File: src/rtl/game_sequencer.sv
// Top-level reversi game FSM: walks the datapath through draw, cursor, validate,
// place/flip/score and turn hand-over, one en/go handshake at a time.
module game_sequencer #(
  parameter int TIMEOUT_W = 20
) (
  input  logic       clk,
  input  logic       resetn,
  input  logic       key_enter,
  input  logic       key_right,
  input  logic       key_left,
  input  logic       key_up,
  input  logic       key_down,
  input  logic       go,
  input  logic       validMove,
  input  logic       hasTurn,
  output logic       writeEn,
  output logic       drawBoardEn,
  output logic       drawInitialPiecesEn,
  output logic       moveHighlightEn,
  output logic       checkIfValidMoveEn,
  output logic       placeEn,
  output logic       flipEn,
  output logic       scoreManagerEn,
  output logic       determineHasTurnEn,
  output logic       TurnManagerEn,
  output logic       clearPiecesEn,
  output logic       determineCurrent,
  output logic       determineOpponent,
  output logic       moveRightEn,
  output logic       moveLeftEn,
  output logic       moveUpEn,
  output logic       moveDownEn,
  output logic       game_over,
  output logic       timeout_err,
  output logic [4:0] state_dbg
);

  typedef enum logic [4:0] {
    RST        = 5'd0,
    DRAW_BOARD = 5'd1,
    DRAW_INIT  = 5'd2,
    DRAW_HL    = 5'd3,
    RELEASE    = 5'd4,
    IDLE       = 5'd5,
    MOVE       = 5'd6,
    MOVE_HL    = 5'd7,
    CHECK      = 5'd8,
    PLACE      = 5'd9,
    FLIP       = 5'd10,
    SCORE      = 5'd11,
    TURN       = 5'd12,
    HAS_CUR    = 5'd13,
    HAS_OPP    = 5'd14,
    PASS_TURN  = 5'd15,
    OVER       = 5'd16,
    CLEAR      = 5'd17
  } stateT;

  // Timeout fires on the cycle whose count would reach all-ones.
  localparam logic [TIMEOUT_W-1:0] WD_LAST = {{(TIMEOUT_W-1){1'b1}}, 1'b0};

  stateT                state, stateNext;
  logic [TIMEOUT_W-1:0] watchdog;
  logic                 keyArmed, keyArmedNext;
  logic                 keyAny, isHandshake, timeoutHit, advance, moveOk, turnOk;
  logic                 dirRight, dirLeft, dirUp, dirDown;

  logic writeEnNxt, drawBoardEnNxt, drawInitialPiecesEnNxt, moveHighlightEnNxt;
  logic checkIfValidMoveEnNxt, placeEnNxt, flipEnNxt, scoreManagerEnNxt;
  logic determineHasTurnEnNxt, turnManagerEnNxt, clearPiecesEnNxt;
  logic determineCurrentNxt, determineOpponentNxt;
  logic moveRightEnNxt, moveLeftEnNxt, moveUpEnNxt, moveDownEnNxt, gameOverNxt;

  assign keyAny      = key_enter | key_right | key_left | key_up | key_down;
  assign isHandshake = state inside {DRAW_BOARD, DRAW_INIT, DRAW_HL, MOVE_HL, CHECK, PLACE,
                                     FLIP, SCORE, TURN, PASS_TURN, HAS_CUR, HAS_OPP, CLEAR};
  assign timeoutHit  = isHandshake && !go && (watchdog == WD_LAST);
  assign advance     = go || timeoutHit;
  assign moveOk      = go && validMove;
  assign turnOk      = go && hasTurn;
  assign dirRight    = key_right;
  assign dirLeft     = !key_right && key_left;
  assign dirUp       = !key_right && !key_left && key_up;
  assign dirDown     = !key_right && !key_left && !key_up && key_down;
  assign state_dbg   = state;

  // State, watchdog, key arming and the registered Moore outputs.
  always_ff @(posedge clk) begin
    if (!resetn) begin
      state               <= RST;
      watchdog            <= '0;
      keyArmed            <= 1'b0;
      timeout_err         <= 1'b0;
      writeEn             <= 1'b0;
      drawBoardEn         <= 1'b0;
      drawInitialPiecesEn <= 1'b0;
      moveHighlightEn     <= 1'b0;
      checkIfValidMoveEn  <= 1'b0;
      placeEn             <= 1'b0;
      flipEn              <= 1'b0;
      scoreManagerEn      <= 1'b0;
      determineHasTurnEn  <= 1'b0;
      TurnManagerEn       <= 1'b0;
      clearPiecesEn       <= 1'b0;
      determineCurrent    <= 1'b0;
      determineOpponent   <= 1'b0;
      moveRightEn         <= 1'b0;
      moveLeftEn          <= 1'b0;
      moveUpEn            <= 1'b0;
      moveDownEn          <= 1'b0;
      game_over           <= 1'b0;
    end else begin
      state               <= stateNext;
      watchdog            <= (advance || !isHandshake) ? '0 : watchdog + 1'b1;
      keyArmed            <= keyArmedNext;
      timeout_err         <= timeout_err | timeoutHit;
      writeEn             <= writeEnNxt;
      drawBoardEn         <= drawBoardEnNxt;
      drawInitialPiecesEn <= drawInitialPiecesEnNxt;
      moveHighlightEn     <= moveHighlightEnNxt;
      checkIfValidMoveEn  <= checkIfValidMoveEnNxt;
      placeEn             <= placeEnNxt;
      flipEn              <= flipEnNxt;
      scoreManagerEn      <= scoreManagerEnNxt;
      determineHasTurnEn  <= determineHasTurnEnNxt;
      TurnManagerEn       <= turnManagerEnNxt;
      clearPiecesEn       <= clearPiecesEnNxt;
      determineCurrent    <= determineCurrentNxt;
      determineOpponent   <= determineOpponentNxt;
      moveRightEn         <= moveRightEnNxt;
      moveLeftEn          <= moveLeftEnNxt;
      moveUpEn            <= moveUpEnNxt;
      moveDownEn          <= moveDownEnNxt;
      game_over           <= gameOverNxt;
    end
  end

  // Next state; a key only acts once it has been seen fully released.
  always_comb begin
    stateNext    = state;
    keyArmedNext = keyArmed;
    case (state)
      RST:        stateNext = DRAW_BOARD;
      DRAW_BOARD: if (advance) stateNext = DRAW_INIT;
      DRAW_INIT:  if (advance) stateNext = DRAW_HL;
      DRAW_HL:    if (advance) stateNext = RELEASE;
      RELEASE: begin
        if (!keyAny) begin
          stateNext    = IDLE;
          keyArmedNext = 1'b1;
        end
      end
      IDLE: begin
        if (keyArmed && keyAny) begin
          keyArmedNext = 1'b0;
          stateNext    = key_enter ? CHECK : MOVE;
        end
      end
      MOVE:       stateNext = MOVE_HL;
      MOVE_HL:    if (advance) stateNext = RELEASE;
      CHECK:      if (advance) stateNext = moveOk ? PLACE : RELEASE;
      PLACE:      if (advance) stateNext = FLIP;
      FLIP:       if (advance) stateNext = SCORE;
      SCORE:      if (advance) stateNext = TURN;
      TURN:       if (advance) stateNext = HAS_CUR;
      HAS_CUR:    if (advance) stateNext = turnOk ? MOVE_HL : HAS_OPP;
      HAS_OPP:    if (advance) stateNext = turnOk ? PASS_TURN : OVER;
      PASS_TURN:  if (advance) stateNext = MOVE_HL;
      OVER: begin
        if (keyArmed && key_enter) begin
          keyArmedNext = 1'b0;
          stateNext    = CLEAR;
        end else if (!keyArmed && !keyAny) begin
          keyArmedNext = 1'b1;
        end
      end
      CLEAR:      if (advance) stateNext = DRAW_INIT;
      default:    stateNext = RST;
    endcase
  end

  // Outputs decoded from the upcoming state so they line up with state_dbg.
  always_comb begin
    writeEnNxt             = 1'b0;
    drawBoardEnNxt         = 1'b0;
    drawInitialPiecesEnNxt = 1'b0;
    moveHighlightEnNxt     = 1'b0;
    checkIfValidMoveEnNxt  = 1'b0;
    placeEnNxt             = 1'b0;
    flipEnNxt              = 1'b0;
    scoreManagerEnNxt      = 1'b0;
    determineHasTurnEnNxt  = 1'b0;
    turnManagerEnNxt       = 1'b0;
    clearPiecesEnNxt       = 1'b0;
    determineCurrentNxt    = 1'b0;
    determineOpponentNxt   = 1'b0;
    moveRightEnNxt         = 1'b0;
    moveLeftEnNxt          = 1'b0;
    moveUpEnNxt            = 1'b0;
    moveDownEnNxt          = 1'b0;
    gameOverNxt            = 1'b0;
    case (stateNext)
      DRAW_BOARD: begin
        drawBoardEnNxt = 1'b1;
        writeEnNxt     = 1'b1;
      end
      DRAW_INIT: begin
        drawInitialPiecesEnNxt = 1'b1;
        writeEnNxt             = 1'b1;
      end
      DRAW_HL, MOVE_HL: begin
        moveHighlightEnNxt = 1'b1;
        writeEnNxt         = 1'b1;
      end
      MOVE: begin
        moveRightEnNxt = dirRight;
        moveLeftEnNxt  = dirLeft;
        moveUpEnNxt    = dirUp;
        moveDownEnNxt  = dirDown;
      end
      CHECK: checkIfValidMoveEnNxt = 1'b1;
      PLACE: begin
        placeEnNxt = 1'b1;
        writeEnNxt = 1'b1;
      end
      FLIP: begin
        flipEnNxt  = 1'b1;
        writeEnNxt = 1'b1;
      end
      SCORE:           scoreManagerEnNxt = 1'b1;
      TURN, PASS_TURN: turnManagerEnNxt  = 1'b1;
      HAS_CUR: begin
        determineHasTurnEnNxt = 1'b1;
        determineCurrentNxt   = 1'b1;
      end
      HAS_OPP: begin
        determineHasTurnEnNxt = 1'b1;
        determineOpponentNxt  = 1'b1;
      end
      OVER: gameOverNxt = 1'b1;
      CLEAR: begin
        clearPiecesEnNxt = 1'b1;
        writeEnNxt       = 1'b1;
      end
      default: ;
    endcase
  end

endmodule

File: config.mk
export PLATFORM = ihp-sg13g2
export DESIGN_NAME = game_sequencer
export DESIGN_NICKNAME = d
export VERILOG_FILES = /design/src/rtl/game_sequencer.sv
export SDC_FILE = /design/constraint.sdc
export NUM_CORES = 1
export LEC_CHECK = 0
export ABC_AREA = 1
export BUFFER_PORTS_ARGS = -buffer_cell sg13g2_buf_2
export CAP_MARGIN = 20
export CORE_UTILIZATION = 50
export CTS_BUF_LIST = sg13g2_buf_4
export CTS_CLUSTER_DIAMETER = 80
export DETAILED_ROUTE_END_ITERATION = 8
export HOLD_SLACK_MARGIN = 0.1
export PLACE_DENSITY = 0.77
export SLEW_MARGIN = 40
export SYNTH_ARGS = -nofsm -noshare
export SYNTH_HDL_FRONTEND = slang
export SYNTH_SLANG_ARGS = --single-unit
File: constraint.sdc
create_clock -name clk -period 2.8 [get_ports clk]
set_clock_uncertainty 0.1 [all_clocks]
set_input_delay 0.28 -clock clk [delete_from_list [all_inputs] [get_ports clk]]
set_output_delay 0.28 -clock clk [all_outputs]
set_load 0.02 [all_outputs]
File: ihp-sg13g2_excerpts/config.mk
# From ihp-sg13g2/config.mk (excerpt)
# A value set with ?= is a default, which the design's own settings replace.
export DONT_USE_CELLS += \
sg13g2_lgcp_1 \
sg13g2_sighold \
sg13g2_slgcp_1 \
sg13g2_dfrbp_2
export IO_PLACER_V ?= Metal2
export IO_PLACER_H ?= Metal3
export MIN_ROUTING_LAYER    ?= Metal2
export MAX_ROUTING_LAYER    ?= Metal5
File: ihp-sg13g2_excerpts/tech.lef
# From ihp-sg13g2/lef/sg13g2_tech.lef (excerpt)
LAYER Metal2
  TYPE ROUTING ;
  DIRECTION VERTICAL ;
  PITCH 0.48 ;
  WIDTH 0.20 ;
END Metal2
LAYER Metal3
  TYPE ROUTING ;
  DIRECTION HORIZONTAL ;
  PITCH 0.42 ;
  WIDTH 0.20 ;
END Metal3
LAYER Metal4
  TYPE ROUTING ;
  DIRECTION VERTICAL ;
  PITCH 0.48 ;
  WIDTH 0.20 ;
END Metal4
LAYER Metal5
  TYPE ROUTING ;
  DIRECTION HORIZONTAL ;
  PITCH 0.42 ;
  WIDTH 0.20 ;
END Metal5
# From ihp-sg13g2/lef/sg13g2_stdcell.lef (excerpt)
SITE CoreSite
  CLASS CORE ;
  SIZE 0.48 BY 3.78 ;
END CoreSite
File: ihp-sg13g2_excerpts/setRC.tcl
# From ihp-sg13g2/setRC.tcl (excerpt)
# Resistance in kohm and capacitance in pF, per um of wire. Final timing uses extracted values instead.
set_layer_rc -layer Metal2 -resistance 2.53519E-03 -capacitance 1.69121E-04
set_layer_rc -layer Metal3 -resistance 1.54329E-03 -capacitance 1.82832E-04
set_layer_rc -layer Metal4 -resistance 6.31424E-04 -capacitance 1.66454E-04
set_layer_rc -layer Metal5 -resistance 6.84051E-04 -capacitance 8.57431E-05
set_wire_rc -signal -resistance 2.07259E-03 -capacitance 1.73072E-04
set_wire_rc -clock -resistance 2.48603E-03 -capacitance 1.44812E-04
File: ihp-sg13g2_excerpts/cells.lib
/* Excerpt of the cell library that the flow read, with its values unchanged. It holds, for a
   selection of cell families, the type with the most total area after synthesis of the first run.
   It also covers part of the worst setup path after synthesis of the first run. Some of that path's
   arcs have their delay table, with only the index points near the path's slews and loads. The
   other tables are samples, cut to their first index points. Everything else is left out. */
/* ihp-sg13g2/lib/sg13g2_stdcell_typ_1p20V_25C.lib */
library (sg13g2_stdcell_typ_1p20V_25C) {
  delay_model : table_lookup;
  capacitive_load_unit (1,pf);
  leakage_power_unit : "1pW";
  time_unit : "1ns";
  voltage_unit : "1V";
  nom_temperature : 25;
  nom_voltage : 1.2;
  operating_conditions (sg13g2_stdcell_typ_1p20V_25C) {
    process : 1;
    temperature : 25;
    voltage : 1.2;
  }
  lu_table_template (TIMING_DELAY_7x7ds1) {
    variable_1 : input_net_transition;
    variable_2 : total_output_net_capacitance;
  }
  power_lut_template (passive_POWER_7x1ds1) {
    variable_1 : input_transition_time;
  }
  cell (sg13g2_a21oi_1) {
    area : 9.072;
    pin (Y) {
      direction : "output";
      function : "!((A1*A2)+B1)";
      timing () {
        related_pin : "A1";
        timing_sense : negative_unate;
        timing_type : combinational;
        cell_fall (TIMING_DELAY_7x7ds1) {
          index_1 ("0.0966, 0.174, 0.3294");
          index_2 ("0.001, 0.0234, 0.039");
          values ( \
            "0.0686326, 0.176287, 0.240891", \
            "0.0868663, 0.213236, 0.281434", \
            "0.112125, 0.271752, 0.351187" \
          );
        }
      }
    }
    pin (A1) {
      direction : "input";
      capacitance : 0.00301392;
    }
    pin (A2) {
      direction : "input";
      capacitance : 0.00304949;
    }
    pin (B1) {
      direction : "input";
      capacitance : 0.00287829;
    }
  }
  cell (sg13g2_dfrbpq_1) {
    area : 48.9888;
    cell_leakage_power : 510.516;
    pin (Q) {
      direction : "output";
      function : "IQ";
      timing () {
        related_pin : "CLK";
        timing_sense : non_unate;
        timing_type : rising_edge;
        cell_rise (TIMING_DELAY_7x7ds1) {
          index_1 ("0.0186, 0.0966, 0.174");
          index_2 ("0.039, 0.0648");
          values ( \
            "0.264872, 0.336742", \
            "0.303134, 0.374646", \
            "0.328671, 0.400172" \
          );
        }
      }
    }
    pin (CLK) {
      direction : "input";
      capacitance : 0.00276968;
      internal_power () {
        rise_power (passive_POWER_7x1ds1) {
          index_1 ("0.0186, 0.0966");
          values ( \
            "0.0110468, 0.0106605" \
          );
        }
      }
    }
    pin (D) {
      direction : "input";
      capacitance : 0.00141962;
    }
    pin (RESET_B) {
      direction : "input";
      capacitance : 0.00508666;
    }
    ff (IQ,IQN) {
      clear : "RESET_B'";
      clocked_on : "CLK";
      next_state : "D";
    }
  }
  cell (sg13g2_inv_2) {
    area : 7.2576;
    pin (Y) {
      direction : "output";
      function : "!(A)";
      timing () {
        related_pin : "A";
        timing_sense : negative_unate;
        timing_type : combinational;
        cell_fall (TIMING_DELAY_7x7ds1) {
          index_1 ("0.0966, 0.174, 0.3294");
          index_2 ("0.001, 0.0468");
          values ( \
            "0.0342181, 0.117249", \
            "0.0429622, 0.15119", \
            "0.0539328, 0.201876" \
          );
        }
      }
    }
    pin (A) {
      direction : "input";
      capacitance : 0.00567488;
    }
  }
  cell (sg13g2_nand2_1) {
    area : 7.2576;
    cell_leakage_power : 81.2456;
    pin (Y) {
      direction : "output";
      function : "!(A*B)";
    }
    pin (A) {
      direction : "input";
      capacitance : 0.00288593;
    }
    pin (B) {
      direction : "input";
      capacitance : 0.00297812;
    }
  }
  cell (sg13g2_nand2_2) {
    area : 10.8864;
    pin (Y) {
      direction : "output";
      function : "!(A*B)";
      timing () {
        related_pin : "A";
        timing_sense : negative_unate;
        timing_type : combinational;
        cell_rise (TIMING_DELAY_7x7ds1) {
          index_1 ("0.0186, 0.0966, 0.174");
          index_2 ("0.001, 0.0468");
          values ( \
            "0.0204448, 0.0866931", \
            "0.0389719, 0.129352", \
            "0.0479238, 0.162963" \
          );
        }
      }
    }
    pin (A) {
      direction : "input";
      capacitance : 0.00559162;
    }
    pin (B) {
      direction : "input";
      capacitance : 0.00571313;
    }
  }
  cell (sg13g2_nor2_1) {
    area : 7.2576;
    cell_leakage_power : 82.9235;
    pin (Y) {
      direction : "output";
      function : "!(A+B)";
      timing () {
        related_pin : "B";
        timing_sense : negative_unate;
        timing_type : combinational;
        cell_rise (TIMING_DELAY_7x7ds1) {
          index_1 ("0.0186, 0.0966");
          index_2 ("0.001, 0.0234");
          values ( \
            "0.0354437, 0.167884", \
            "0.0583183, 0.203188" \
          );
        }
        cell_fall (TIMING_DELAY_7x7ds1) {
          index_1 ("0.0186, 0.0966");
          index_2 ("0.001, 0.0234, 0.039");
          values ( \
            "0.0219387, 0.0737406, 0.108211", \
            "0.0431965, 0.119781, 0.157191" \
          );
        }
      }
    }
    pin (A) {
      direction : "input";
      capacitance : 0.00304068;
    }
    pin (B) {
      direction : "input";
      capacitance : 0.00291906;
    }
  }
  cell (sg13g2_nor2b_2) {
    area : 12.7008;
    pin (Y) {
      direction : "output";
      function : "!(A+!B_N)";
      timing () {
        related_pin : "A";
        timing_sense : negative_unate;
        timing_type : combinational;
        cell_rise (TIMING_DELAY_7x7ds1) {
          index_1 ("0.0186, 0.0966, 0.174");
          index_2 ("0.001, 0.0468");
          values ( \
            "0.0307219, 0.166918", \
            "0.0513053, 0.202243", \
            "0.0617032, 0.235822" \
          );
        }
      }
    }
    pin (A) {
      direction : "input";
      capacitance : 0.00567165;
    }
    pin (B_N) {
      direction : "input";
      capacitance : 0.00268047;
    }
  }
}
-- Word-level counts from Yosys, hierarchy flattened
Index checks and enable logic that the tools add are counted.
W data, S select, Z words.
- register bits after elaboration: 45
- bits of input ports: 10
- output and inout port bits: 24
- word-level logic and storage cells: 136
- add/sub/neg operators: 1
- equality and inequality tests: 36
- multiplexer cells: 38
- bitwise logic cells: 6
- reduce and logical (&&, ||, !) cells: 33
- operators by type and width (cell ; count):
    $eq A5 B4 Y1 const B ; 16
    $pmux W5 S16 ; 1
    $mux W5 ; 15
    $eq A5 B3 Y1 const B ; 6
    $add A20 B1 Y20 const B ; 1
    $eq A20 B20 Y1 const B ; 1
    $eq A5 B2 Y1 const B ; 4
    $eq A5 B5 Y1 const B ; 4
    $mux W1 ; 18
    $reduce_bool A13 Y1 ; 1
    $logic_and A1 B1 Y1 ; 12
    $mux W4 ; 3
    $reduce_or A2 Y1 ; 6
    $eq A5 B1 Y1 const B ; 2
    $logic_not A1 Y1 ; 7
    $reduce_or A7 Y1 ; 1
    $logic_not A5 Y1 ; 1
    $or A1 B1 Y1 ; 5
    $ne A2 B2 Y1 const B ; 2
    $reduce_and A4 Y1 ; 1
    $ne A3 B3 Y1 const B ; 1
    $pmux W1 S3 ; 1
    $reduce_bool A3 Y1 ; 1
    $logic_or A1 B1 Y1 ; 2
    2 further kinds ; 2

-- Depth between registers and ports, before layout
Gate-level depths: netlist of the first run.
- depth after elaboration: 10
- mapped depth: 17
- gate-level depth less buffers: 17

-- Worst setup path after synthesis of the first run
Ideal clock, no wire load.
- kind: register to register
- from: register state[0] (netlist: state_dbg[0])
- to: register writeEn
- library setup time: 0.120 ns
- arrival time: 1.370 ns
- required time: 2.580 ns
- slack: 1.211 ns
- cell stages (with the launch flop): 17
- buffers on the path: 0
- period minus slack after synthesis: 1.589 ns
- path through: dfrbpq_1 -> inv_2 -> nor2_1 -> a21oi_1 -> nand3_1 -> nand2_2 -> nand2_2 -> nor2_2 -> nor2b_2 -> inv_1 -> nor2_1 -> nand2_1 -> nor2_2 -> nand3_1 -> nand2_1 -> nor2_1 -> nor2b_1
- cells in the longest elaborated chain, start to end: 10
- elaborated cells on any way between the ends: 48
- classes of those cells: 24 x eq/ne; 16 x mux; 8 x reduce/logical
- ends and longest elaborated chain (item ; line ; source):
    start: declaration ; 62 ; stateT state, stateNext;
    start signal: assignment ; 113 ; state <= stateNext;
    $eq A5 B1 Y1, or another cell as far along ; 75, 142 ;
    $reduce_bool A13 Y1 ; 75 ; assign isHandshake = state inside {DRAW_BOARD, DRAW_INIT, DRAW_HL, MOVE_HL, CHECK, PLACE,
    $logic_and A1 B1 Y1 (2 in a row) ; 77 ; assign timeoutHit = isHandshake && !go && (watchdog == WD_LAST);
    $logic_or A1 B1 Y1 ; 78 ; assign advance = go || timeoutHit;
    $mux W5, or another cell as far along ; 145 ; DRAW_INIT: if (advance) stateNext = DRAW_HL;
    $pmux W5 S16 * ; 142 ; case (state)
    $eq A5 B5 Y1, or another cell as far along ; 202 ; case (stateNext)
    $reduce_or A7 Y1 (no line) * ; - ;
    $mux W1 * ; 202 ;
    end signal: assignment ; 117 ; writeEn <= writeEnNxt;
    end: declaration ; 16 ; output logic writeEn,
Every way passes the cells marked *; elsewhere a longest branch is shown, timed or not.
A chain may end at the register's enable or synchronous reset.

-- Worst setup path in the final report of the first run
- from: input key_left
- to: register drawBoardEn
- cells in the longest elaborated chain, start to end: 8
- elaborated cells on any way between the ends: 9
- classes of those cells: 1 x eq/ne; 4 x mux; 3 x bitwise; 1 x reduce/logical
- ends and longest elaborated chain (item ; line ; source):
    start: declaration ; 10 ; input logic key_left,
    $or A1 B1 Y1 * (3 in a row) ; 74 ; assign keyAny = key_enter | key_right | key_left | key_up | key_down;
    $logic_and A1 B1 Y1 ; 154 ; if (keyArmed && keyAny) begin
    $mux W5 ; 154 ;
    $pmux W5 S16 * ; 142 ;
    $eq A5 B1 Y1 * ; 202 ;
    $mux W1 * ; 202 ;
    end signal: assignment ; 118 ; drawBoardEn <= drawBoardEnNxt;
    end: declaration ; 17 ; output logic drawBoardEn,
Marked as above.

-- Cells and area after synthesis of the first run, for the excerpt's cell types
- instances and area (cell type ; count ; area of all instances (um^2)):
    dfrbpq_1 ; 45 ; 2204.5
    nor2_1 ; 60 ; 435.5
    nand2_1 ; 59 ; 428.2
    nand2_2 ; 9 ; 98.0
    nor2b_2 ; 7 ; 88.9
    a21oi_1 ; 7 ; 63.5
    inv_2 ; 2 ; 14.5
    types not in the excerpt (19) ; 128 ; 1061.4
    all cells ; 317 ; 4394.4

-- Slew, load and delay along the worst setup path after synthesis of the first run
Ideal clock, no wire load.
- kind: register to register
- clock arrival at the launching flip-flop: 0.0000 ns
- arc by arc (cell type ; arc ; edge in and out ; slew at the input (ns) ; load capacitance (pF) ; arc delay (ns)):
    dfrbpq_1 ; CLK->Q ; rise->rise ; 0.0000 ; 0.0498 ; 0.2859
    inv_2 ; A->Y ; rise->fall ; 0.2090 ; 0.0088 ; 0.0653
    nor2_1 ; B->Y ; fall->rise ; 0.0485 ; 0.0178 ; 0.1468
    a21oi_1 ; A1->Y ; rise->fall ; 0.1682 ; 0.0028 ; 0.0958
    nand3_1 ; A->Y ; fall->rise ; 0.0634 ; 0.0090 ; 0.0661
    nand2_2 ; B->Y ; rise->fall ; 0.0753 ; 0.0171 ; 0.0892
    nand2_2 ; A->Y ; fall->rise ; 0.0762 ; 0.0320 ; 0.0910
    nor2_2 ; B->Y ; rise->fall ; 0.0820 ; 0.0084 ; 0.0497
    nor2b_2 ; A->Y ; fall->rise ; 0.0324 ; 0.0060 ; 0.0496
    inv_1 ; A->Y ; rise->fall ; 0.0452 ; 0.0028 ; 0.0317
    nor2_1 ; B->Y ; fall->rise ; 0.0207 ; 0.0029 ; 0.0475
    nand2_1 ; A->Y ; rise->fall ; 0.0443 ; 0.0058 ; 0.0593
    nor2_2 ; A->Y ; fall->rise ; 0.0502 ; 0.0118 ; 0.0824
    nand3_1 ; A->Y ; rise->fall ; 0.0746 ; 0.0057 ; 0.0925
    nand2_1 ; A->Y ; fall->rise ; 0.0796 ; 0.0030 ; 0.0463
    nor2_1 ; B->Y ; rise->fall ; 0.0352 ; 0.0028 ; 0.0312
    nor2b_1 ; A->Y ; fall->rise ; 0.0236 ; 0.0014 ; 0.0392
- arrival time: 1.3696 ns
- required time: 2.5804 ns
- slack: 1.2109 ns

==> summary.txt, run 1 <==
setup tns final: 0 ns
P_leak: 219.3 nW
CTS Buffer Depth: 2
worst slew pin tran: 0.3016 ns
row cnt: 24
Overflow after GRT: 0
share of cells above drive strength 1: 0.1679
max-fanout violation count: 0
Horiz. Die Dim: 128.8 µm
GPL Wtd Cong: 0.4847
antenna violations before repair: 0
most common cell after layout, fill and taps aside: nor2_1
Clock transition at path regs: 0.04 ns
post-route ant nets: 0
pin count of the biggest net entering global routing: 9
dpl ws: 0.9985 ns
Req. time, crit path: 2.79 ns
Max-cap violations: 0
vias per inst: 5.148
root buffer cell: buf_4
post-route cell area: 5224 µm²
via count: 2116
Worst-Skew Late Latency: 0.23 ns
worst path cell trace: dlygate4sd3_1 -> buf_2 -> inv_1 -> nand3_1 -> nor2_1 -> nor2_1 -> nand3_1 -> inv_1 -> a21oi_1 -> nand2_1 -> nor2_1 -> nor2b_2 -> nand2_1 -> nor3_1
CTS tree: done
Final Critical Period: 1.896 ns
top cell type's share of synthesized area: 0.5017
final hold violations: 0
# diodes: 0
synth unique cells: 26
DRT Pass-1 Iters: 4
Setup WS post-layout: 0.9036 ns
power per cell area: 248.1 nW/µm²
clock sink total: 45
final non-filler cell total: 411
VDD IR max: 1.456 mV
post-synthesis sequential area ratio: 0.5017
GRT Total Usage: 0.06393
hold buffers post-CTS: 3
post_cts resized: 0
synthesized cell area: 4394 µm²
DRC: 0
Slew Limit Headroom: 0.8797
Post-CTS Setup Inserts: 0
CTS Buf Count: 9
Synth Warn #: 1
upper clock frequency limit: 527.3 MHz
starting density of the core: 0.5202
largest area contributor in the netlist: dfrbpq_1
CP max-delay cell: dlygate4sd3_1
Setup crit end kind: flip-flop
crit-path max FO: 6
most frequent cells in the layout: nor2_1 (60), nand2_1 (59), inv_1 (47)
DIE HEIGHT: 128.8 µm
wire length per cell: 17.94 µm
placed insts: 396
Tap Count: 0
Critical Path AT: 1.89 ns
RSZ-0062 raised after global routing: no
Crit path largest cell delay: 0.36 ns
Post-DP HPWL: 6012 µm
total power: 0.001296 W
final setup vio count: 0
fin crit share: 0.6773
top cells by area, synth: dfrbpq_1 (50%), nor2_1 (9.9%), nand2_1 (9.7%)
Tightest Hold Check Type: input port to flip-flop
I/O Pins: 34
Die ar.: 16580 µm²
Core Area: 8448 µm²
status: completed
cell mode on critical path: nor2_1
synthesized netlist cell count: 317
global-route wire length before repair: 11640 µm
IO Port Bufs: 33
Max Slew Vio Count: 0
max reg flops: 20
syn_area_per_cell: 13.86 µm²
DR iter-0 viols: 117
placed cell area: 5028 µm²
crit path launch type: input port
NumNets Final: 420
Yosys reg bits: 45
Top reg by flops: watchdog
number of global-route vias before repair: 2121
drt total wl: 7372 µm
synthesis-to-finish area growth: 18.87%
# H-tree levels: 3
Crit Path Class: input port to flip-flop
through the flow:
step | hold WS, ns | utilization
global placement | 0.2019 | 0.5951
CTS | 0.1204 | 0.6183
finish | 0.1329 | 0.6183
global route | 0.1191 | 0.6183
floorplan | 0.1709 | -
detailed placement | 0.1983 | 0.5951
logic make-up (layout without fill, tap and decap cells):
family                    count (synthesis)  in the layout  synth area share
other                                     1             45          0.001652
xor gates and xnor gates                  2              2          0.006606
DFF                                      45             45            0.5017
and+or+nand+nor                         207            207            0.3976
buffers and inverters                    49             99           0.06276
AOI/OAI and AO/OA                        13             13           0.02972
cell type report:
type / instances / area (µm²)
Inverter: 46 / 254.0
Sequential cell: 45 / 2205
Multi-Input combinational cell: 222 / 1907
Clock inverter: 3 / 16.33
Timing Repair Buffer: 41 / 384.7
Tie cell: 45 / 326.6
Fill cell: 472 / 3224
Clock buffer: 9 / 130.6
metal layers:
layer,up-vias,wire length (µm),GRT usage
Metal5,-,3,0
Metal3,56,3458,0.1116
Metal1,1169,-,-
Metal2,889,3678,0.1479
Metal4,2,231,0
synth_stat cells (all sizes together):
| cell | number |
|---|---|
| nand2 | 68 |
| nor2 | 66 |
| inv | 46 |
| dfrbpq | 45 |
| nor3 | 27 |
| nand3 | 19 |
| nor2b | 15 |
| a21oi | 8 |
| buf | 3 |
| nand2b | 3 |
| nor4 | 3 |
| o21ai | 3 |
| and2 | 2 |
| nand3b | 2 |
| xor2 | 2 |
| a221oi | 1 |
| a22oi | 1 |
| and3 | 1 |
| nand4 | 1 |
| tiehi | 1 |
path summary, 6_finish.rpt:
check | startpoint | to | slack [ns] | cells past startpoint
setup / recovery | key_left | drawBoardEn$_SDFF_PN0_ | 0.90 | 14
hold / removal | key_down | moveDownEn$_SDFF_PN0_ | 0.13 | 3
hold reg to reg | watchdog[0]$_SDFF_PP0_ | watchdog[0]$_SDFF_PP0_ | 0.21 | 1
setup reg to reg | state_dbg[1]$_SDFF_PN0_ | writeEn$_SDFF_PN0_ | 0.94 | 16
where the power goes:
part,internal [W],switching [W]
Sequential,0.000890,0.00000854
Clock,0.000121,0.000135
Combinational,0.0000475,0.0000937
worst max-delay path: cells and delay by family:
| family | cells | cell delay [ns] |
|---|---|---|
| buffers and inverters | 4 | 0.53 |
| AO/OA/AOI/OAI | 1 | 0.07 |
| AND/OR/NAND/NOR | 9 | 1.00 |
Note: power is estimated with default switching activity, not from simulation.
==> run 2: changes to the inputs <==
--- a/config.mk
+++ b/config.mk
@@ -13,7 +13,7 @@
 export CTS_CLUSTER_DIAMETER = 80
 export DETAILED_ROUTE_END_ITERATION = 8
 export HOLD_SLACK_MARGIN = 0.1
-export PLACE_DENSITY = 0.77
+export PLACE_DENSITY = 0.8
 export SLEW_MARGIN = 40
 export SYNTH_ARGS = -nofsm -noshare
 export SYNTH_HDL_FRONTEND = slang
==> constraint.sdc (replaced) <==
create_clock -name clk -period 1.55 [get_ports clk]
set_clock_uncertainty 0.1 [all_clocks]
set_input_delay 0.155 -clock clk [delete_from_list [all_inputs] [get_ports clk]]
set_output_delay 0.155 -clock clk [all_outputs]
set_load 0.02 [all_outputs]
==> summary.txt, run 2 (synthesis results as in run 1) <==
status: finished, violations left
failing checks: negative setup slack
vias per inst: 5.135
power per cell area: 385.1 nW/µm²
post-route cell area: 6543 µm²
fin crit share: 1.141
Crit Path Class: flip-flop to flip-flop
post-layout util: 0.7745
CTS tree: done
Core Area: 8448 µm²
CP max-delay cell: dfrbpq_1
global-route wire length before repair: 14490 µm
Horiz. Die Dim: 128.8 µm
share of cells above drive strength 1: 0.3021
IO Port Bufs: 33
Max Slew Vio Count: 0
root buffer cell: buf_4
CTS Buf Count: 9
Slew Limit Headroom: 0.9122
Critical Path AT: 1.78 ns
Clock transition at path regs: 0.05 ns
total power: 0.002520 W
Top reg by flops: watchdog
DR iter-0 viols: 171
drt total wl: 10770 µm
Fill cells: 349
final setup vio count: 26
synthesis-to-finish area growth: 48.89%
Overflow after GRT: 0
# H-tree levels: 3
Post-DP HPWL: 6661 µm
placed cell area: 5577 µm²
worst slew pin tran: 0.2201 ns
RSZ-0062 raised after global routing: yes
DRC: 0
max reg flops: 20
DRT Pass-1 Iters: 4
Setup crit end kind: flip-flop
CTS Buffer Depth: 2
wire length per cell: 20.21 µm
Tightest Hold Check Type: input port to flip-flop
Fin Hold WS: 0.2060 ns
starting density of the core: 0.5202
Crit path largest cell delay: 0.21 ns
DIE HEIGHT: 128.8 µm
GRT Total Usage: 0.07851
P_leak: 161.8 nW
worst path cell trace: nand2_1 -> nor2_2 -> nand2_1 -> nor3_2 -> nand2_2 -> nand2_2 -> buf_1 -> a21oi_1 -> nand3b_1 -> nor2_1 -> nand3_1 -> nand2_1 -> nor2_1 -> nor2b_1
clock sink total: 45
most common cell after layout, fill and taps aside: buf_1
upper clock frequency limit: 565.4 MHz
Worst-Skew Late Latency: 0.24 ns
post-route ant nets: 0
cell mode on critical path: nand2_1
crit path launch type: flip-flop
via count: 2737
Setup WS post-layout: -0.2187 ns
Req. time, crit path: 1.56 ns
Tap Count: 0
NumNets Final: 539
Max-cap violations: 0
final hold violations: 0
pin count of the biggest net entering global routing: 9
crit-path max FO: 8
Final Critical Period: 1.769 ns
VDD IR max: 7.697 mV
max-fanout violation count: 0
dpl ws: -0.1108 ns
row cnt: 24
GPL Wtd Cong: 0.4934
# diodes: 0
I/O Pins: 34
most frequent cells in the layout: buf_1 (108), tiehi (45), nand2_1 (44)
antenna violations before repair: 0
number of global-route vias before repair: 2564
Die ar.: 16580 µm²
==> run 2: changes by cell type in the layout (fill, tap and decap cells not counted), moves of 17 or more <==
| cell | delta |
|---|---|
| nor2_2 | +20 |
| nor3_1 | -17 |
| buf_1 | +103 |
| nor2_1 | -20 |
| nor3_2 | +17 |
==> run 2: what timing repair did <==
item,CTS,global route
setup buffers,14,42
setup endpoints to repair,15,36
resized for setup,26,65
hold buffers,8,0
endpoints found under the hold margin,7,0
pin swaps,12,26
==> run 2: through the flow <==
step                      cells  setup TNS (ns)
after global placement      469         -0.1723
after floorplan             361               0
after detailed placement    469         -0.6470
final                       533          -2.404
after CTS                   506        -0.09034
after global routing        533          -5.685
==> run 2: worst paths after layout <==
kind / startpoint / end / slack, ns / depth (start not counted)
setup / recovery: watchdog[13]$_SDFF_PP0_ / writeEn$_SDFF_PN0_ / -0.22 / 14
setup reg to reg: watchdog[13]$_SDFF_PP0_ / writeEn$_SDFF_PN0_ / -0.22 / 14
hold / removal: key_enter / moveDownEn$_SDFF_PN0_ / 0.21 / 7
hold reg to reg: timeout_err$_SDFF_PN0_ / timeout_err$_SDFF_PN0_ / 0.21 / 2
==> run 2: layout make-up <==
class / instances / area (µm²) / area share
tie: 45 / 326.6 / 0.04992
multi-input combinational: 222 / 2186 / 0.3342
clock inverter: 6 / 32.66 / 0.004992
inverter: 46 / 274.0 / 0.04187
timing repair buffer: 160 / 1363 / 0.2083
sequential: 45 / 2230 / 0.3408
clock buffer: 9 / 130.6 / 0.01997
==> run 2: worst max-delay path: cells and delay by family, from the launching register on <==
family / cells / cell delay [ns]
and+or+nand+nor: 12 / 1.21
AOI/OAI and AO/OA: 1 / 0.04
DFF: 1 / 0.21
buffers and inverters: 1 / 0.10
==> run 2: power breakdown <==
| part | switching (W) | internal (W) |
|---|---|---|
| Sequential | 0.0000124 | 0.00161 |
| Combinational | 0.000237 | 0.000162 |
| Clock | 0.000273 | 0.000225 |
| Total | 0.000522 | 0.00200 |
==> run 2: layer usage <==
layer   vias up  global-route usage  wire length [µm]
Metal1     1410                   -                 -
Metal2     1211              0.2057              5859
Metal3      116              0.1160              4285
Metal4        0            0.003447               625
Metal5        -                   0                 0
